**config.mk**
```make
export PLATFORM = ihp-sg13g2
export DESIGN_NAME = fmul_seq_flat
export DESIGN_NICKNAME = d
export VERILOG_FILES = /design/src/rtl/fmul_seq_if.sv /design/src/rtl/fmul_seq.sv /design/src/flat_wrapper.sv
export SDC_FILE = /design/constraint.sdc
export NUM_CORES = 1
export LEC_CHECK = 0
export BUFFER_PORTS_ARGS = -buffer_cell sg13g2_buf_2
export CORE_MARGIN = 24
export CORE_UTILIZATION = 35
export CTS_CLUSTER_DIAMETER = 200
export CTS_CLUSTER_SIZE = 4
export DETAILED_ROUTE_END_ITERATION = 8
export GPL_ROUTABILITY_DRIVEN = 0
export GPL_TIMING_DRIVEN = 1
export SYNTH_ARGS = -nofsm -noshare
export SYNTH_HDL_FRONTEND = slang
export SYNTH_SLANG_ARGS = --single-unit
```
**constraint.sdc**
```tcl
create_clock -name clk -period 5.9 [get_ports clk]
set_clock_uncertainty 0.05 [all_clocks]
set_input_delay 1.475 -clock clk [delete_from_list [all_inputs] [get_ports clk]]
set_output_delay 1.475 -clock clk [all_outputs]
set_load 0.005 [all_outputs]
```
**src/rtl/fmul_seq_if.sv**
```systemverilog
// Operand/result handshake bundle for the sequential floating-point multiplier.
// The producer and consumer sit on the master side; the multiplier is the slave.
interface fmul_seq_if #(
  parameter int N = 32
);
  logic         in_valid;
  logic         in_ready;
  logic [N-1:0] a;
  logic [N-1:0] b;
  logic         out_valid;
  logic         out_ready;
  logic [N-1:0] out;

  modport master (
    output in_valid, a, b, out_ready,
    input  in_ready, out_valid, out
  );

  modport slave (
    input  in_valid, a, b, out_ready,
    output in_ready, out_valid, out
  );
endinterface

```
**src/rtl/fmul_seq.sv**
```systemverilog
// Iterative floating-point multiplier: one shift-add partial product per clock,
// flush-to-zero on denormals, truncating normalisation, valid/ready on both sides.
module fmul_seq #(
  parameter int N = 32
) (
  input  logic        clk,
  input  logic        rst_n,
  fmul_seq_if.slave   bus
);
  localparam int EXP_LEN = (N == 64) ? 11 : 8;
  localparam int MAN     = N - EXP_LEN - 2;
  localparam int M       = MAN + 2;
  localparam int CW      = $clog2(M);
  localparam int EW      = EXP_LEN + 2;
  localparam logic signed [EW-1:0] BIAS   = EW'((1 << (EXP_LEN - 1)) - 1);
  localparam logic signed [EW-1:0] EMAX   = EW'((1 << EXP_LEN) - 1);
  localparam logic signed [EW-1:0] EZERO  = EW'(0);
  localparam logic        [CW-1:0] LAST   = CW'(M - 1);

  typedef enum logic [1:0] {
    IDLE = 2'd0,
    MUL  = 2'd1,
    NORM = 2'd2,
    DONE = 2'd3
  } state_t;

  localparam logic [1:0] CLS_NORMAL = 2'd0;
  localparam logic [1:0] CLS_NAN    = 2'd1;
  localparam logic [1:0] CLS_INF    = 2'd2;
  localparam logic [1:0] CLS_ZERO   = 2'd3;

  // Priority order matters: NaN inputs, then Inf*0, then Inf, then zero/denormal.
  function automatic logic [1:0] classify(
    input logic [EXP_LEN-1:0] ea, input logic [MAN:0] ma,
    input logic [EXP_LEN-1:0] eb, input logic [MAN:0] mb
  );
    logic a_inf, b_inf, a_zero, b_zero;
    a_inf  = (&ea) && !(|ma);
    b_inf  = (&eb) && !(|mb);
    a_zero = (ea == {EXP_LEN{1'b0}});
    b_zero = (eb == {EXP_LEN{1'b0}});
    if (((&ea) && (|ma)) || ((&eb) && (|mb)))             classify = CLS_NAN;
    else if ((a_inf && b_zero) || (b_inf && a_zero))       classify = CLS_NAN;
    else if (a_inf || b_inf)                               classify = CLS_INF;
    else if (a_zero || b_zero)                             classify = CLS_ZERO;
    else                                                   classify = CLS_NORMAL;
  endfunction

  function automatic logic [N-1:0] encode_special(input logic sign, input logic [1:0] cls);
    case (cls)
      CLS_NAN:  encode_special = {sign, {EXP_LEN{1'b1}}, {(MAN+1){1'b1}}};
      CLS_INF:  encode_special = {sign, {EXP_LEN{1'b1}}, {(MAN+1){1'b0}}};
      default:  encode_special = {sign, {(N-1){1'b0}}};
    endcase
  endfunction

  state_t                 state_q, state_d;
  logic [N-1:0]           a_q, a_d, b_q, b_d;
  logic [CW-1:0]          count_q, count_d;
  logic [2*M-1:0]         acc_q, acc_d;
  logic [N-1:0]           out_q, out_d;
  logic                   in_ready_q, in_ready_d;
  logic                   out_valid_q, out_valid_d;

  logic                   accept_s;
  logic                   sign_in_s, sign_s;
  logic [1:0]             cls_s;
  logic [M-1:0]           sa_s, sb_s;
  logic signed [EW-1:0]   e_base_s, e_s;
  logic [MAN:0]           mant_s;

  assign accept_s  = in_ready_q && bus.in_valid;
  assign sign_in_s = bus.a[N-1] ^ bus.b[N-1];
  assign sign_s    = a_q[N-1] ^ b_q[N-1];
  assign cls_s     = classify(bus.a[N-2:MAN+1], bus.a[MAN:0], bus.b[N-2:MAN+1], bus.b[MAN:0]);
  assign sa_s      = {1'b1, a_q[MAN:0]};
  assign sb_s      = {1'b1, b_q[MAN:0]};
  // acc top bit set means the product is in [2,4): bump exponent, take one bit higher.
  assign e_base_s  = $signed({2'b00, a_q[N-2:MAN+1]}) + $signed({2'b00, b_q[N-2:MAN+1]}) - BIAS;
  assign e_s       = e_base_s + $signed({{(EW-1){1'b0}}, acc_q[2*M-1]});
  assign mant_s    = acc_q[2*M-1] ? acc_q[2*M-2:M] : acc_q[2*M-3:M-1];

  // State and datapath registers.
  always_ff @(posedge clk or negedge rst_n) begin
    if (!rst_n) begin
      state_q     <= IDLE;
      a_q         <= '0;
      b_q         <= '0;
      count_q     <= '0;
      acc_q       <= '0;
      out_q       <= '0;
      in_ready_q  <= 1'b1;
      out_valid_q <= 1'b0;
    end else begin
      state_q     <= state_d;
      a_q         <= a_d;
      b_q         <= b_d;
      count_q     <= count_d;
      acc_q       <= acc_d;
      out_q       <= out_d;
      in_ready_q  <= in_ready_d;
      out_valid_q <= out_valid_d;
    end
  end

  // Next-state logic.
  always_comb begin
    state_d = state_q;
    case (state_q)
      IDLE: begin
        if (accept_s) state_d = (cls_s != CLS_NORMAL) ? DONE : MUL;
        else          state_d = IDLE;
      end
      MUL: begin
        if (count_q == LAST) state_d = NORM;
        else                 state_d = MUL;
      end
      NORM:    state_d = DONE;
      DONE: begin
        if (bus.out_ready) state_d = IDLE;
        else               state_d = DONE;
      end
      default: state_d = IDLE;
    endcase
  end

  // Output and datapath next values; handshake flags track the state being entered.
  always_comb begin
    a_d         = a_q;
    b_d         = b_q;
    count_d     = count_q;
    acc_d       = acc_q;
    out_d       = out_q;
    in_ready_d  = (state_d == IDLE);
    out_valid_d = (state_d == DONE);
    case (state_q)
      IDLE: begin
        if (accept_s) begin
          a_d     = bus.a;
          b_d     = bus.b;
          count_d = '0;
          acc_d   = '0;
          if (cls_s != CLS_NORMAL) out_d = encode_special(sign_in_s, cls_s);
          else                     out_d = out_q;
        end else begin
          a_d = a_q;
        end
      end
      MUL: begin
        if (sb_s[count_q]) acc_d = acc_q + ({{M{1'b0}}, sa_s} << count_q);
        else               acc_d = acc_q;
        count_d = count_q + CW'(1);
      end
      NORM: begin
        if (e_s >= EMAX)       out_d = encode_special(sign_s, CLS_INF);
        else if (e_s <= EZERO) out_d = encode_special(sign_s, CLS_ZERO);
        else                   out_d = {sign_s, e_s[EXP_LEN-1:0], mant_s};
      end
      DONE:    out_d = out_q;
      default: out_d = out_q;
    endcase
  end

  assign bus.in_ready  = in_ready_q;
  assign bus.out_valid = out_valid_q;
  assign bus.out       = out_q;
endmodule

```
**src/flat_wrapper.sv**
```systemverilog
// flat-port wrapper written by rule: the top's interface ports become plain ports
module fmul_seq_flat 
#(
  parameter int N = 32
)
  (clk, rst_n, bus_in_valid, bus_a, bus_b, bus_out_ready, bus_in_ready, bus_out_valid, bus_out);
  fmul_seq_if #(.N(N)) bus_i ();
  input  logic clk;
  input  logic rst_n;
  input wire logic [$bits(bus_i.in_valid)-1:0] bus_in_valid;
  input wire logic [$bits(bus_i.a)-1:0] bus_a;
  input wire logic [$bits(bus_i.b)-1:0] bus_b;
  input wire logic [$bits(bus_i.out_ready)-1:0] bus_out_ready;
  output wire logic [$bits(bus_i.in_ready)-1:0] bus_in_ready;
  output wire logic [$bits(bus_i.out_valid)-1:0] bus_out_valid;
  output wire logic [$bits(bus_i.out)-1:0] bus_out;
  assign bus_i.in_valid = bus_in_valid;
  assign bus_i.a = bus_a;
  assign bus_i.b = bus_b;
  assign bus_i.out_ready = bus_out_ready;
  assign bus_in_ready = bus_i.in_ready;
  assign bus_out_valid = bus_i.out_valid;
  assign bus_out = bus_i.out;
  fmul_seq #(.N(N)) u_core (.clk(clk), .rst_n(rst_n), .bus(bus_i));
endmodule
```
# == Word level (Yosys, flattened, before mapping) ==
# Index checks and enable logic that the tools add are counted.
# word_totals
register_bits,153
inputBits,68
output_inout_bits,34
word_cells,80
# op_classes
addsub,5
order_cmp,3
eq_ne,10
shifts,1
muxes,23
n_bitwise,2
reduce_logical,28
# ops
op,count
48-bit 2-to-1 mux,2
48-bit one-hot mux with 2 select lines,1
32-bit 2-to-1 mux,2
32-bit one-hot mux with 2 select lines,1
31-bit 2-to-1 mux,2
31-bit one-hot mux with 2 select lines,1
48-bit adder,1
24-bit by 5-bit left shift with 48-bit output,1
23-bit OR reduction,2
23-bit 2-to-1 mux,1
8-bit zero test,2
2-bit 2-to-1 mux,8
8-bit AND reduction,2
10-bit by 2-bit adder with 10-bit output,1
10-bit by 9-bit >= comparator with 1-bit output (second input constant),1
10-bit by 1-bit <= comparator with 1-bit output (second input constant),1
5-bit one-hot mux with 2 select lines,1
10-bit by 8-bit subtractor with 10-bit output (second input constant),1
8-bit by 8-bit adder with 9-bit output,1
2-bit == test (second input constant),4
2-bit one-hot mux with 4 select lines,1
1-bit logical AND,7
5-bit by 6-bit less-than comparator with 1-bit output (second input constant),1
2-bit by 1-bit != test with 1-bit output (second input constant),3
other kinds (13),24

# == Logic depth before layout (Yosys ltp) ==
# Gate-level depths: netlist (run 1).
# logic_depth
depth_word,12
mapped_depth,32
depth_no_buf,24

# == Least setup slack after synthesis (run 1) ==
# OpenSTA, ideal clock, no wires.
# synth_timing
kind,register -> register
startpoint,register u_core.count_q[0]
endpoint,register u_core.acc_q[47]
setup_ns,0.126
t_arrival_ns,3.316
required_time_ns,5.724
setup_slack_ns,2.408
stages_incl_launch_ff,29
n_path_buf,4
period_less_slack_ns,3.492
cell_sequence,dfrbpq_1 -> buf_16 -> buf_16 -> buf_8 -> mux4_1 -> mux2_1 -> a22oi_1 -> nand3_1 -> buf_2 -> xor2_1 -> nand4_1 -> nor4_1 -> inv_1 -> a221oi_1 -> a21oi_1 -> o21ai_1 -> nand3_1 -> a21oi_2 -> o21ai_1 -> a21oi_1 -> o21ai_1 -> a22oi_1 -> a21oi_2 -> o21ai_1 -> a21oi_2 -> o21ai_1 -> xnor2_1 -> or3_1 -> nand3_1
# synth_via
elab_chain_len,4
word_cells_on_any_way,8
classes_between,1 x add/sub; 1 x eq/ne; 1 x shift; 4 x mux; 1 x reduce/logical
# synth_lines
item,line_no,text
start: declaration,fmul_seq.sv:59,"logic [CW-1:0] count_q, count_d;"
start signal: assignment,fmul_seq.sv:98,count_q <= count_d;
24-bit by 5-bit left shift with 48-bit output or 1-bit binary-select mux with 5-bit select (tied branches),fmul_seq.sv:150,"if (sb_s[count_q]) acc_d = acc_q + ({{M{1'b0}}, sa_s} << count_q);"
48-bit adder or 1-bit 2-to-1 mux (tied branches),fmul_seq.sv:150,
48-bit 2-to-1 mux or 2-bit by 1-bit != test with 1-bit output (tied branches),--,
48-bit one-hot mux with 2 select lines or 3-bit AND reduction (tied branches),--,
end signal: assignment,fmul_seq.sv:90,acc_q <= '0;
end signal: assignment,fmul_seq.sv:99,acc_q <= acc_d;
end: declaration,fmul_seq.sv:60,"logic [2*M-1:0] acc_q, acc_d;"
# Several ways; a longest one is shown, not always the timed one. The select of a mux whose other input is x is not followed.
# A chain may end at the register's enable or synchronous reset.

# == Final worst setup path (run 1) ==
# Same ends and word-level chain as after synthesis.

==> impl_metrics.ini, run 1 <==
[floorplan]
coreArea_mm2 = 0.0635
dieArea_mm2 = 0.0916
die-width_um = 303
ios = 102
n_tap_cell = 0
die_h_um = 303
num_rows = 66
initial_core_util = 0.357

[place]
portBuffers = 101
post-dp-hpwl_um = 37600

[min_path]
hp-start = u_core.bus.out[3]$_DFFE_PN0P_
hold_class = flip-flop to flip-flop

[synth]
yosysTopAreaCellShare = 0.330
yosysSeqAreaShare = 0.330
syn_inst = 1551
syn_nets = 1619
synth_area_leaders = dfrbpq_1, mux2_1, mux4_1, o21ai_1, buf_1
synth_top_area_cell = dfrbpq_1
syn_area_mm2 = 0.0227
ys_top_cells_by_count = o21ai_1, buf_1, nand2_1, dfrbpq_1, mux2_1
synth_most_common_cell = o21ai_1
yosysWarnings = 1
syn_area_per_cell_um2 = 14.6
ys_types = 40
ys_seq_elements = 153
synthFlopType = dfrbpq_1

[sta]
finalHoldViolCount = 0
drv_fanout = 1
finalSetupViolCount = 0
tightest_slew_ns = 0.604
fin_tns_setup_ns = 0
rsz0062_at_grt = no
drv_slew = 0
fin_crit_ns = 4.55
period_share = 0.771
slew_headroom = 0.759
fmax_mhz = 220

[routing]
first_pass_iters = 5
via_count = 11000
via_per_inst = 6.81
drt_iter0_markers = 631
wl_per_cell_um = 29.2
finalWirelength_um = 47300
ant_nets = 0
drc = 0

[cells_and_area]
final_util = 0.381
drive_gt1_frac = 0.102
fillers = 4048
synthToLayoutAreaGrowth_pct = 6.57
num_antenna_cells = 0
nNetsFinal = 1684

[clock_tree]
clock-sinks = 153
cts_setup_buffers = 0
insertion_delay_ns = 0.37
cts_buffers = 49
htree_levels = 5
cts_tree = done
hold_buffers = 0
clockRootBuffer = buf_8
clk_pin_slew_ns = 0.03
ctsResizeCount = 0
clock_path_buffers = 3

[worst_setup_path]
path_max_fanout = 8
worst_path_max_delay_cell = dfrbpq_1
cp-startpoint = u_core.count_q[0]$_DFFE_PN0P_
cp.arrival_ns = 4.74
crit_buf_inv = 3
crit_top_cell = o21ai_1
reg2reg_from = u_core.count_q[0]$_DFFE_PN0P_
crit_type = flip-flop to flip-flop
startpoint_type = flip-flop
crit_family = compound AO/OA/AOI/OAI gates
end_kind = flip-flop
worst_ep_required_time_ns = 6.09
slowest_delay_ns = 0.27

[grt]
grt_pass1_vias = 11100
grt_usage = 0.0660
grt_overflow = 0
grt_max_degree = 17
antenna_found_initial = 0
grt_pass1_wl_um = 73900

[run_status]
status = finished, violations left
violations = fanout limit

[flow_run]
max_cap_violations = 0
[cells by family after synthesis]
group	Yosys count	synth area share
AO/OA/AOI/OAI	391	0.173
XOR/XNOR	69	0.0441
buffers and inverters	289	0.101
flip-flops	153	0.330
multiplexers	164	0.166
AND/OR/NAND/NOR	485	0.186
[cell type report]
cell class / count / area (um2) / share of cell area
sequential: 153 / 7500 / 0.310
clock buffer: 49 / 1500 / 0.0622
clock inverter: 7 / 38.1 / 0.00158
inverter: 79 / 437 / 0.0181
multi-input combinational: 1109 / 12900 / 0.533
timing repair buffer: 224 / 1810 / 0.0748
[registers in the layout, indices dropped and copies added, names as in the netlist]
name	cells
u_core.bus.out	32
u_core.count_q	5
u_core.state_q	2
u_core.a_q	32
u_core.bus.out_valid	1
u_core.acc_q	48
u_core.bus.in_ready	1
u_core.b_q	32
[per-stage QoR]
step | area, um2 | setup slack [ns] | cells | hold WS, ns
after detailed placement | 22600 | 1.44 | 1565 | 0.229
after global placement | 22600 | 1.49 | 1565 | 0.228
final | 24200 | 1.35 | 1621 | 0.234
after CTS | 24200 | 1.39 | 1621 | 0.238
after global routing | 24200 | 0.940 | 1621 | 0.253
after floorplan | 22700 | 2.41 | 1551 | 0.223
[metal layers]
layer	GRT usage	wire, um	vias to the layer above	part of all wire
Metal5	0	5	-	0.00011
Metal4	0.00165	1900	2	0.040
Metal3	0.114	22300	317	0.47
Metal2	0.152	23000	5070	0.49
Metal1	-	-	5648	-
[layout by cell type, fill, tap and decap left out, types with 2 or more instances in the layout]
cell type / synthesis / layout
a21o_1: 38 / 38
a21oi_1: 118 / 118
a21oi_2: 4 / 4
a221oi_1: 24 / 24
a22oi_1: 46 / 46
and2_1: 35 / 35
and3_1: 6 / 6
and4_1: 2 / 2
buf_1: 159 / 123
buf_16: 2 / 16
buf_2: 29 / 101
buf_8: 7 / 33
dfrbpq_1: 153 / 153
inv_1: 75 / 82
inv_2: 4 / 4
mux2_1: 124 / 124
mux4_1: 39 / 39
nand2_1: 159 / 159
nand2b_1: 26 / 26
nand3_1: 41 / 41
nand3b_1: 11 / 11
nand4_1: 21 / 21
nor2_1: 75 / 75
nor2b_1: 23 / 23
nor3_1: 22 / 22
nor4_1: 22 / 22
o21ai_1: 161 / 161
or2_1: 22 / 22
or3_1: 10 / 10
or4_1: 4 / 4
xnor2_1: 49 / 49
xor2_1: 20 / 20
[worst register-to-register path: cells and delay by family, from the launching register on]
kind                   cells  stage delay (ns)
AO/OA/AOI/OAI             13             1.67
flip-flops                 1             0.27
buffers and inverters      3             0.72
AND/OR/NAND/NOR            7             0.96
multiplexers               2             0.48
XOR/XNOR                   2             0.27
[final timing paths]
| check | to | slack (ns) | depth (start not counted) |
|---|---|---|---|
| max in group asynchronous | u_core.acc_q[19]$_DFFE_PN0P_ | 3.30 | 6 |
| worst min register to register | u_core.bus.out[3]$_DFFE_PN0P_ | 0.23 | 2 |
| min in group asynchronous | u_core.a_q[30]$_DFFE_PN0P_ | 1.44 | 2 |
| worst max-delay path | u_core.acc_q[47]$_DFFE_PN0P_ | 1.35 | 27 |
| worst min-delay path | u_core.bus.out[3]$_DFFE_PN0P_ | 0.23 | 2 |
| worst max register to register | u_core.acc_q[47]$_DFFE_PN0P_ | 1.35 | 27 |
Power of run 1 is left out: the tool's default activity adds up to more than one toggle a clock period on the data nets, which glitch-free logic cannot reach.
==> run 2, diff against run 1 <==
==> constraint.sdc (replaced) <==
create_clock -name clk -period 4.44 [get_ports clk]
set_clock_uncertainty 0.05 [all_clocks]
set_input_delay 1.11 -clock clk [delete_from_list [all_inputs] [get_ports clk]]
set_output_delay 1.11 -clock clk [all_outputs]
set_load 0.005 [all_outputs]
==> run 2 against run 1 <==
  * The flow still finishes with violations (fanout limit)
  * Critical path depth decreased by 2
  * Wire length increased by 0.12%
  * First-iteration DRC count rose by 5.7%
  * Critical path type unchanged
  * Highest routed layer unchanged
==> impl_metrics.ini, run 2 (synthesized netlist as in run 1, its figures left out) <==
[routing]
ant_nets = 0
via_per_inst = 6.85
first_pass_iters = 5
drt_iter0_markers = 667
wl_per_cell_um = 29.0
drc = 0
via_count = 11200
finalWirelength_um = 47300

[floorplan]
die_h_um = 303
num_rows = 66
dieArea_mm2 = 0.0916
die-width_um = 303
n_tap_cell = 0
ios = 102
coreArea_mm2 = 0.0635
initial_core_util = 0.357

[sta]
fmax_mhz = 245
finalHoldViolCount = 0
slew_headroom = 0.750
period_share = 0.919
rsz0062_at_grt = no
drv_slew = 0
fin_tns_setup_ns = 0
fin_crit_ns = 4.08
drv_fanout = 1
tightest_slew_ns = 0.628
finalSetupViolCount = 0

[cells_and_area]
fillers = 3998
drive_gt1_frac = 0.113
mostFrequentLayoutCell = o21ai_1
num_antenna_cells = 0
mostFrequentLayoutCells = o21ai_1, nand2_1, dfrbpq_1
synthToLayoutAreaGrowth_pct = 7.40
layout.area.seq_mm2 = 0.00750
top_register = u_core.acc_q
nNetsFinal = 1697
multi_input_area_mm2 = 0.0129
largest_reg_flops = 48

[place]
portBuffers = 101
post-dp-hpwl_um = 37900

[clock_tree]
clk_pin_slew_ns = 0.03
clock_path_buffers = 3
htree_levels = 5
clock-sinks = 153
hold_buffers = 0
clockRootBuffer = buf_8
insertion_delay_ns = 0.39
cts_buffers = 49
cts_tree = done

[grt]
grt_max_degree = 17
grt_pass1_vias = 11300
grt_pass1_wl_um = 74100
grt_usage = 0.0662
grt_overflow = 0
antenna_found_initial = 0

[worst_setup_path]
reg2reg_from = u_core.count_q[1]$_DFFE_PN0P_
ff2ff_setup_slack_ns = 0.36
end_kind = flip-flop
worst_ep_required_time_ns = 4.65
cp.arrival_ns = 4.29
reg2reg_to = u_core.acc_q[46]$_DFFE_PN0P_
reg2reg_depth = 25
startpoint_type = flip-flop
path_max_fanout = 7
crit_type = flip-flop to flip-flop

[min_path]
holdPathEnd = u_core.bus.out[12]$_DFFE_PN0P_
hold_class = flip-flop to flip-flop
hold_depth = 2
hp-start = u_core.bus.out[12]$_DFFE_PN0P_

[flow_run]
max_cap_violations = 0

[run_status]
violations = fanout limit
status = finished, violations left
[run 2: cell count changes in the layout (fill, tap and decap cells not counted)]
| cell | before | now |
|---|---|---|
| buf_4 | 0 | 3 |
| nor4_1 | 22 | 19 |
| buf_8 | 33 | 34 |
| nor4_2 | 1 | 4 |
| nand2_2 | 1 | 2 |
| nand2_1 | 159 | 158 |
| buf_1 | 123 | 122 |
| buf_2 | 101 | 111 |
| and2_2 | 0 | 1 |
| and2_1 | 35 | 34 |
[run 2: metal layers]
metal,part of all wire,GRT usage,vias to the layer above,wire [um]
Metal5,0.00032,0,-,15
Metal4,0.036,0.00165,3,1710
Metal3,0.47,0.115,308,22400
Metal2,0.49,0.152,5201,23200
Metal1,-,-,5674,-
[run 2: how the worst max path moves through the flow]
stage / from / to / slack (ns) / cells after the start
finish: u_core.count_q[1]$_DFFE_PN0P_ / u_core.acc_q[46]$_DFFE_PN0P_ / 0.36 / 25
global placement: u_core.count_q[0]$_DFFE_PN0P_ / u_core.acc_q[47]$_DFFE_PN0P_ / 0.35 / 27
global route: u_core.count_q[0]$_DFFE_PN0P_ / u_core.acc_q[47]$_DFFE_PN0P_ / 0.00007 / 26
CTS: u_core.count_q[0]$_DFFE_PN0P_ / u_core.acc_q[47]$_DFFE_PN0P_ / 0.26 / 27
floorplan: u_core.count_q[0]$_DFFE_PN0P_ / u_core.acc_q[47]$_DFFE_PN0P_ / 0.95 / 28
detailed placement: u_core.count_q[0]$_DFFE_PN0P_ / u_core.acc_q[47]$_DFFE_PN0P_ / 0.26 / 27
[run 2: worst max-delay path: stages, from the launching register on]
cell and delay [ns]:
dfrbpq_1 0.29, buf_1 0.19, buf_1 0.21, mux4_1 0.24, mux2_1 0.22, a22oi_1 0.17, a21oi_1 0.15, or4_1 0.27
nor4_2 0.16, a221oi_1 0.12, a22oi_1 0.20, o21ai_1 0.14, and2_1 0.11, o21ai_1 0.19, a221oi_1 0.08, o21ai_1 0.12
o21ai_1 0.13, o21ai_1 0.13, a22oi_1 0.07, nand2b_1 0.12, o21ai_1 0.06, a22oi_1 0.08, nand2b_1 0.11, xor2_1 0.11
a21o_1 0.13, a21o_1 0.11
[run 2: layout make-up]
type | count | share of cell area
clock buffer | 49 | 0.0617
timing repair buffer | 237 | 0.0804
clock inverter | 7 | 0.00156
sequential | 153 | 0.308
inverter | 79 | 0.0179
multi-input combinational | 1109 | 0.531
[run 2: timing repair]
item                                    CTS  global route
resized for setup                         0             8
endpoints found under the setup margin    0             3
setup buffers                             0             9
[run 2: per-stage QoR]
stage | setup slack, ns | hold slack [ns] | cells | area (um2) | util
finish | 0.358 | 0.234 | 1634 | 24400 | 0.384
global route | 0.0000684 | 0.252 | 1634 | 24400 | 0.384
CTS | 0.260 | 0.240 | 1625 | 24200 | 0.382
detailed placement | 0.264 | 0.231 | 1569 | 22700 | 0.358
global placement | 0.348 | 0.228 | 1569 | 22700 | 0.358
floorplan | 0.948 | 0.223 | 1551 | 22700 | -
Power of run 2 is left out for the same reason.
==> run 3, diff against run 2 <==
--- a/config.mk
+++ b/config.mk
@@ -13,6 +13,7 @@
 export DETAILED_ROUTE_END_ITERATION = 8
 export GPL_ROUTABILITY_DRIVEN = 0
 export GPL_TIMING_DRIVEN = 1
+export PLACE_DENSITY = 0.62
 export SYNTH_ARGS = -nofsm -noshare
 export SYNTH_HDL_FRONTEND = slang
 export SYNTH_SLANG_ARGS = --single-unit
==> constraint.sdc (replaced) <==
create_clock -name clk -period 4.44 [get_ports clk]
set_clock_uncertainty 0.05 [all_clocks]
set_input_delay 1.11 -clock clk [delete_from_list [all_inputs] [get_ports clk]]
set_output_delay 1.11 -clock clk [all_outputs]
set_load 0.02 [all_outputs]
==> run 3 against run 2 <==
  * The run still ends with fanout limit unresolved
  * Fmax shrank 1.1%
  * Via count rose by 0.83%
  * Sequential share of layout area decreased by 0.21 points
  * Die area did not move
  * Non-clock buffer count grew 24
  * Global-route usage increased by 0.12 points
  * Cell area grew 0.71%
  * Final cell count increased by 1.5%
  * Critical path depth rose by 2
  * Hold slack is essentially flat
  * Critical path type unchanged
==> impl_metrics.ini, run 3 (synthesized netlist as in run 1, its figures left out) <==
[routing]
via_per_inst = 6.80
metal4_length_um = 1580
drc = 0
dr_wl_metal3_um = 23400
finalWirelength_um = 48500
wl_metal2_um = 23600
via_count = 11300
drt_iter0_markers = 702
wl_per_cell_um = 29.3
highest_layer = Metal4
first_pass_iters = 5
ant_nets = 0

[flow_run]
max_cap_violations = 0

[sta]
fin_crit_ns = 4.13
fmax_mhz = 242
period_share = 0.930
fin_tns_setup_ns = 0
finalSetupViolCount = 0
slew_headroom = 0.797
drv_fanout = 1
tightest_slew_ns = 0.510
drv_slew = 0
finalHoldViolCount = 0

[place]
portBuffers = 101
post-dp-hpwl_um = 38800

[floorplan]
num_rows = 66
initial_core_util = 0.357
die_h_um = 303
dieArea_mm2 = 0.0916
ios = 102
n_tap_cell = 0
coreArea_mm2 = 0.0635
die-width_um = 303

[worst_setup_path]
worst_ep_required_time_ns = 4.64
startpoint_type = flip-flop
ff2ff_setup_slack_ns = 0.31
crit_family = compound AO/OA/AOI/OAI gates
cp.arrival_ns = 4.33
reg2reg_from = u_core.count_q[0]$_DFFE_PN0P_
path_max_fanout = 8
end_kind = flip-flop
reg2reg_to = u_core.acc_q[47]$_DFFE_PN0P_
worst_path_max_delay_cell = mux4_1
crit_buf_inv = 3
crit_type = flip-flop to flip-flop
crit_top_cell = o21ai_1
reg2reg_depth = 27
slowest_delay_ns = 0.26

[cells_and_area]
synthToLayoutAreaGrowth_pct = 8.16
layout.area.seq_mm2 = 0.00750
drive_gt1_frac = 0.113
mostFrequentLayoutCell = o21ai_1
largest_reg_flops = 48
top_register = u_core.acc_q
mostFrequentLayoutCells = o21ai_1, nand2_1, dfrbpq_1
multi_input_area_mm2 = 0.0129
num_antenna_cells = 0
fillers = 4027
nNetsFinal = 1721

[min_path]
hold_class = flip-flop to flip-flop
hp-start = u_core.bus.out[12]$_DFFE_PN0P_
holdPathEnd = u_core.bus.out[12]$_DFFE_PN0P_
hold_depth = 2

[run_status]
status = finished, violations left
violations = fanout limit

[grt]
antenna_found_initial = 0
grt_usage = 0.0674
grt_overflow = 0
grt_max_degree = 17
grt_pass1_wl_um = 75100
grt_pass1_vias = 11300

[clock_tree]
cts_buffers = 49
cts_tree = done
clk_pin_slew_ns = 0.03
clock-sinks = 153
clock_path_buffers = 3
clockRootBuffer = buf_8
insertion_delay_ns = 0.39
hold_buffers = 0
htree_levels = 5
==> run 3: cell count changes in the layout (fill, tap and decap cells not counted), moves of 2 or more <==
cell,delta
buf_1,+18
buf_2,+4
buf_4,+2
nor4_2,-2
nor4_1,+2
==> run 3: layout make-up <==
class	instances	share of cell area
multi-input combinational	1109	0.526
sequential	153	0.306
timing repair buffer	261	0.0878
clock buffer	49	0.0613
inverter	79	0.0178
clock inverter	7	0.00155
==> run 3: routing by layer <==
| layer | track usage | vias to the layer above |
|---|---|---|
| Metal1 | - | 5733 |
| Metal2 | 0.154 | 5252 |
| Metal3 | 0.119 | 294 |
| Metal4 | 0.000138 | 0 |
| Metal5 | 0 | - |
==> run 3: worst register-to-register path, stage delays in order, from the launching register on <==
cell	delay, ns
dfrbpq_2	0.23
buf_4	0.15
buf_1	0.13
mux2_1	0.20
mux4_1	0.26
a22oi_1	0.20
nand2_2	0.14
xnor2_1	0.15
or4_1	0.24
nor4_2	0.16
a221oi_1	0.13
a22oi_1	0.18
buf_1	0.11
nand2_1	0.08
nand4_1	0.08
nand3_1	0.16
a21oi_2	0.10
o21ai_1	0.10
a21oi_1	0.10
o21ai_1	0.07
a22oi_1	0.17
a21oi_2	0.09
o21ai_1	0.19
a21oi_2	0.11
o21ai_1	0.12
xnor2_1	0.12
or3_1	0.10
nand3_1	0.06
==> run 3: stage by stage <==
stage / hold WS, ns / instance area, um2 / cells / util / setup WS (ns)
2_1_floorplan: 0.247 / 22700 / 1551 / - / 0.948
3_3_place_gp: 0.227 / 22800 / 1576 / 0.358 / 0.327
3_5_place_dp: 0.231 / 22800 / 1576 / 0.358 / 0.171
4_1_cts: 0.241 / 24300 / 1632 / 0.383 / 0.141
5_1_grt: 0.255 / 24500 / 1658 / 0.387 / -0.0166
6_report: 0.235 / 24500 / 1658 / 0.387 / 0.311
==> run 3: repair_timing <==
item                                    CTS  global route
gates resized for setup                   0             6
setup buffers                             0            26
endpoints found under the setup margin    0             6
==> run 3: worst max-delay path by stage <==
stage               cells past startpoint                           from  slack [ns]                      endpoint
floorplan                              28  u_core.count_q[0]$_DFFE_PN0P_        0.95  u_core.acc_q[47]$_DFFE_PN0P_
global placement                       26  u_core.count_q[0]$_DFFE_PN0P_        0.33  u_core.acc_q[47]$_DFFE_PN0P_
detailed placement                     26  u_core.count_q[0]$_DFFE_PN0P_        0.17  u_core.acc_q[47]$_DFFE_PN0P_
CTS                                    26  u_core.count_q[0]$_DFFE_PN0P_        0.14  u_core.acc_q[47]$_DFFE_PN0P_
global route                           27  u_core.count_q[0]$_DFFE_PN0P_       -0.02  u_core.acc_q[47]$_DFFE_PN0P_
finish                                 27  u_core.count_q[0]$_DFFE_PN0P_        0.31  u_core.acc_q[47]$_DFFE_PN0P_
Power of run 3 is left out for the same reason.
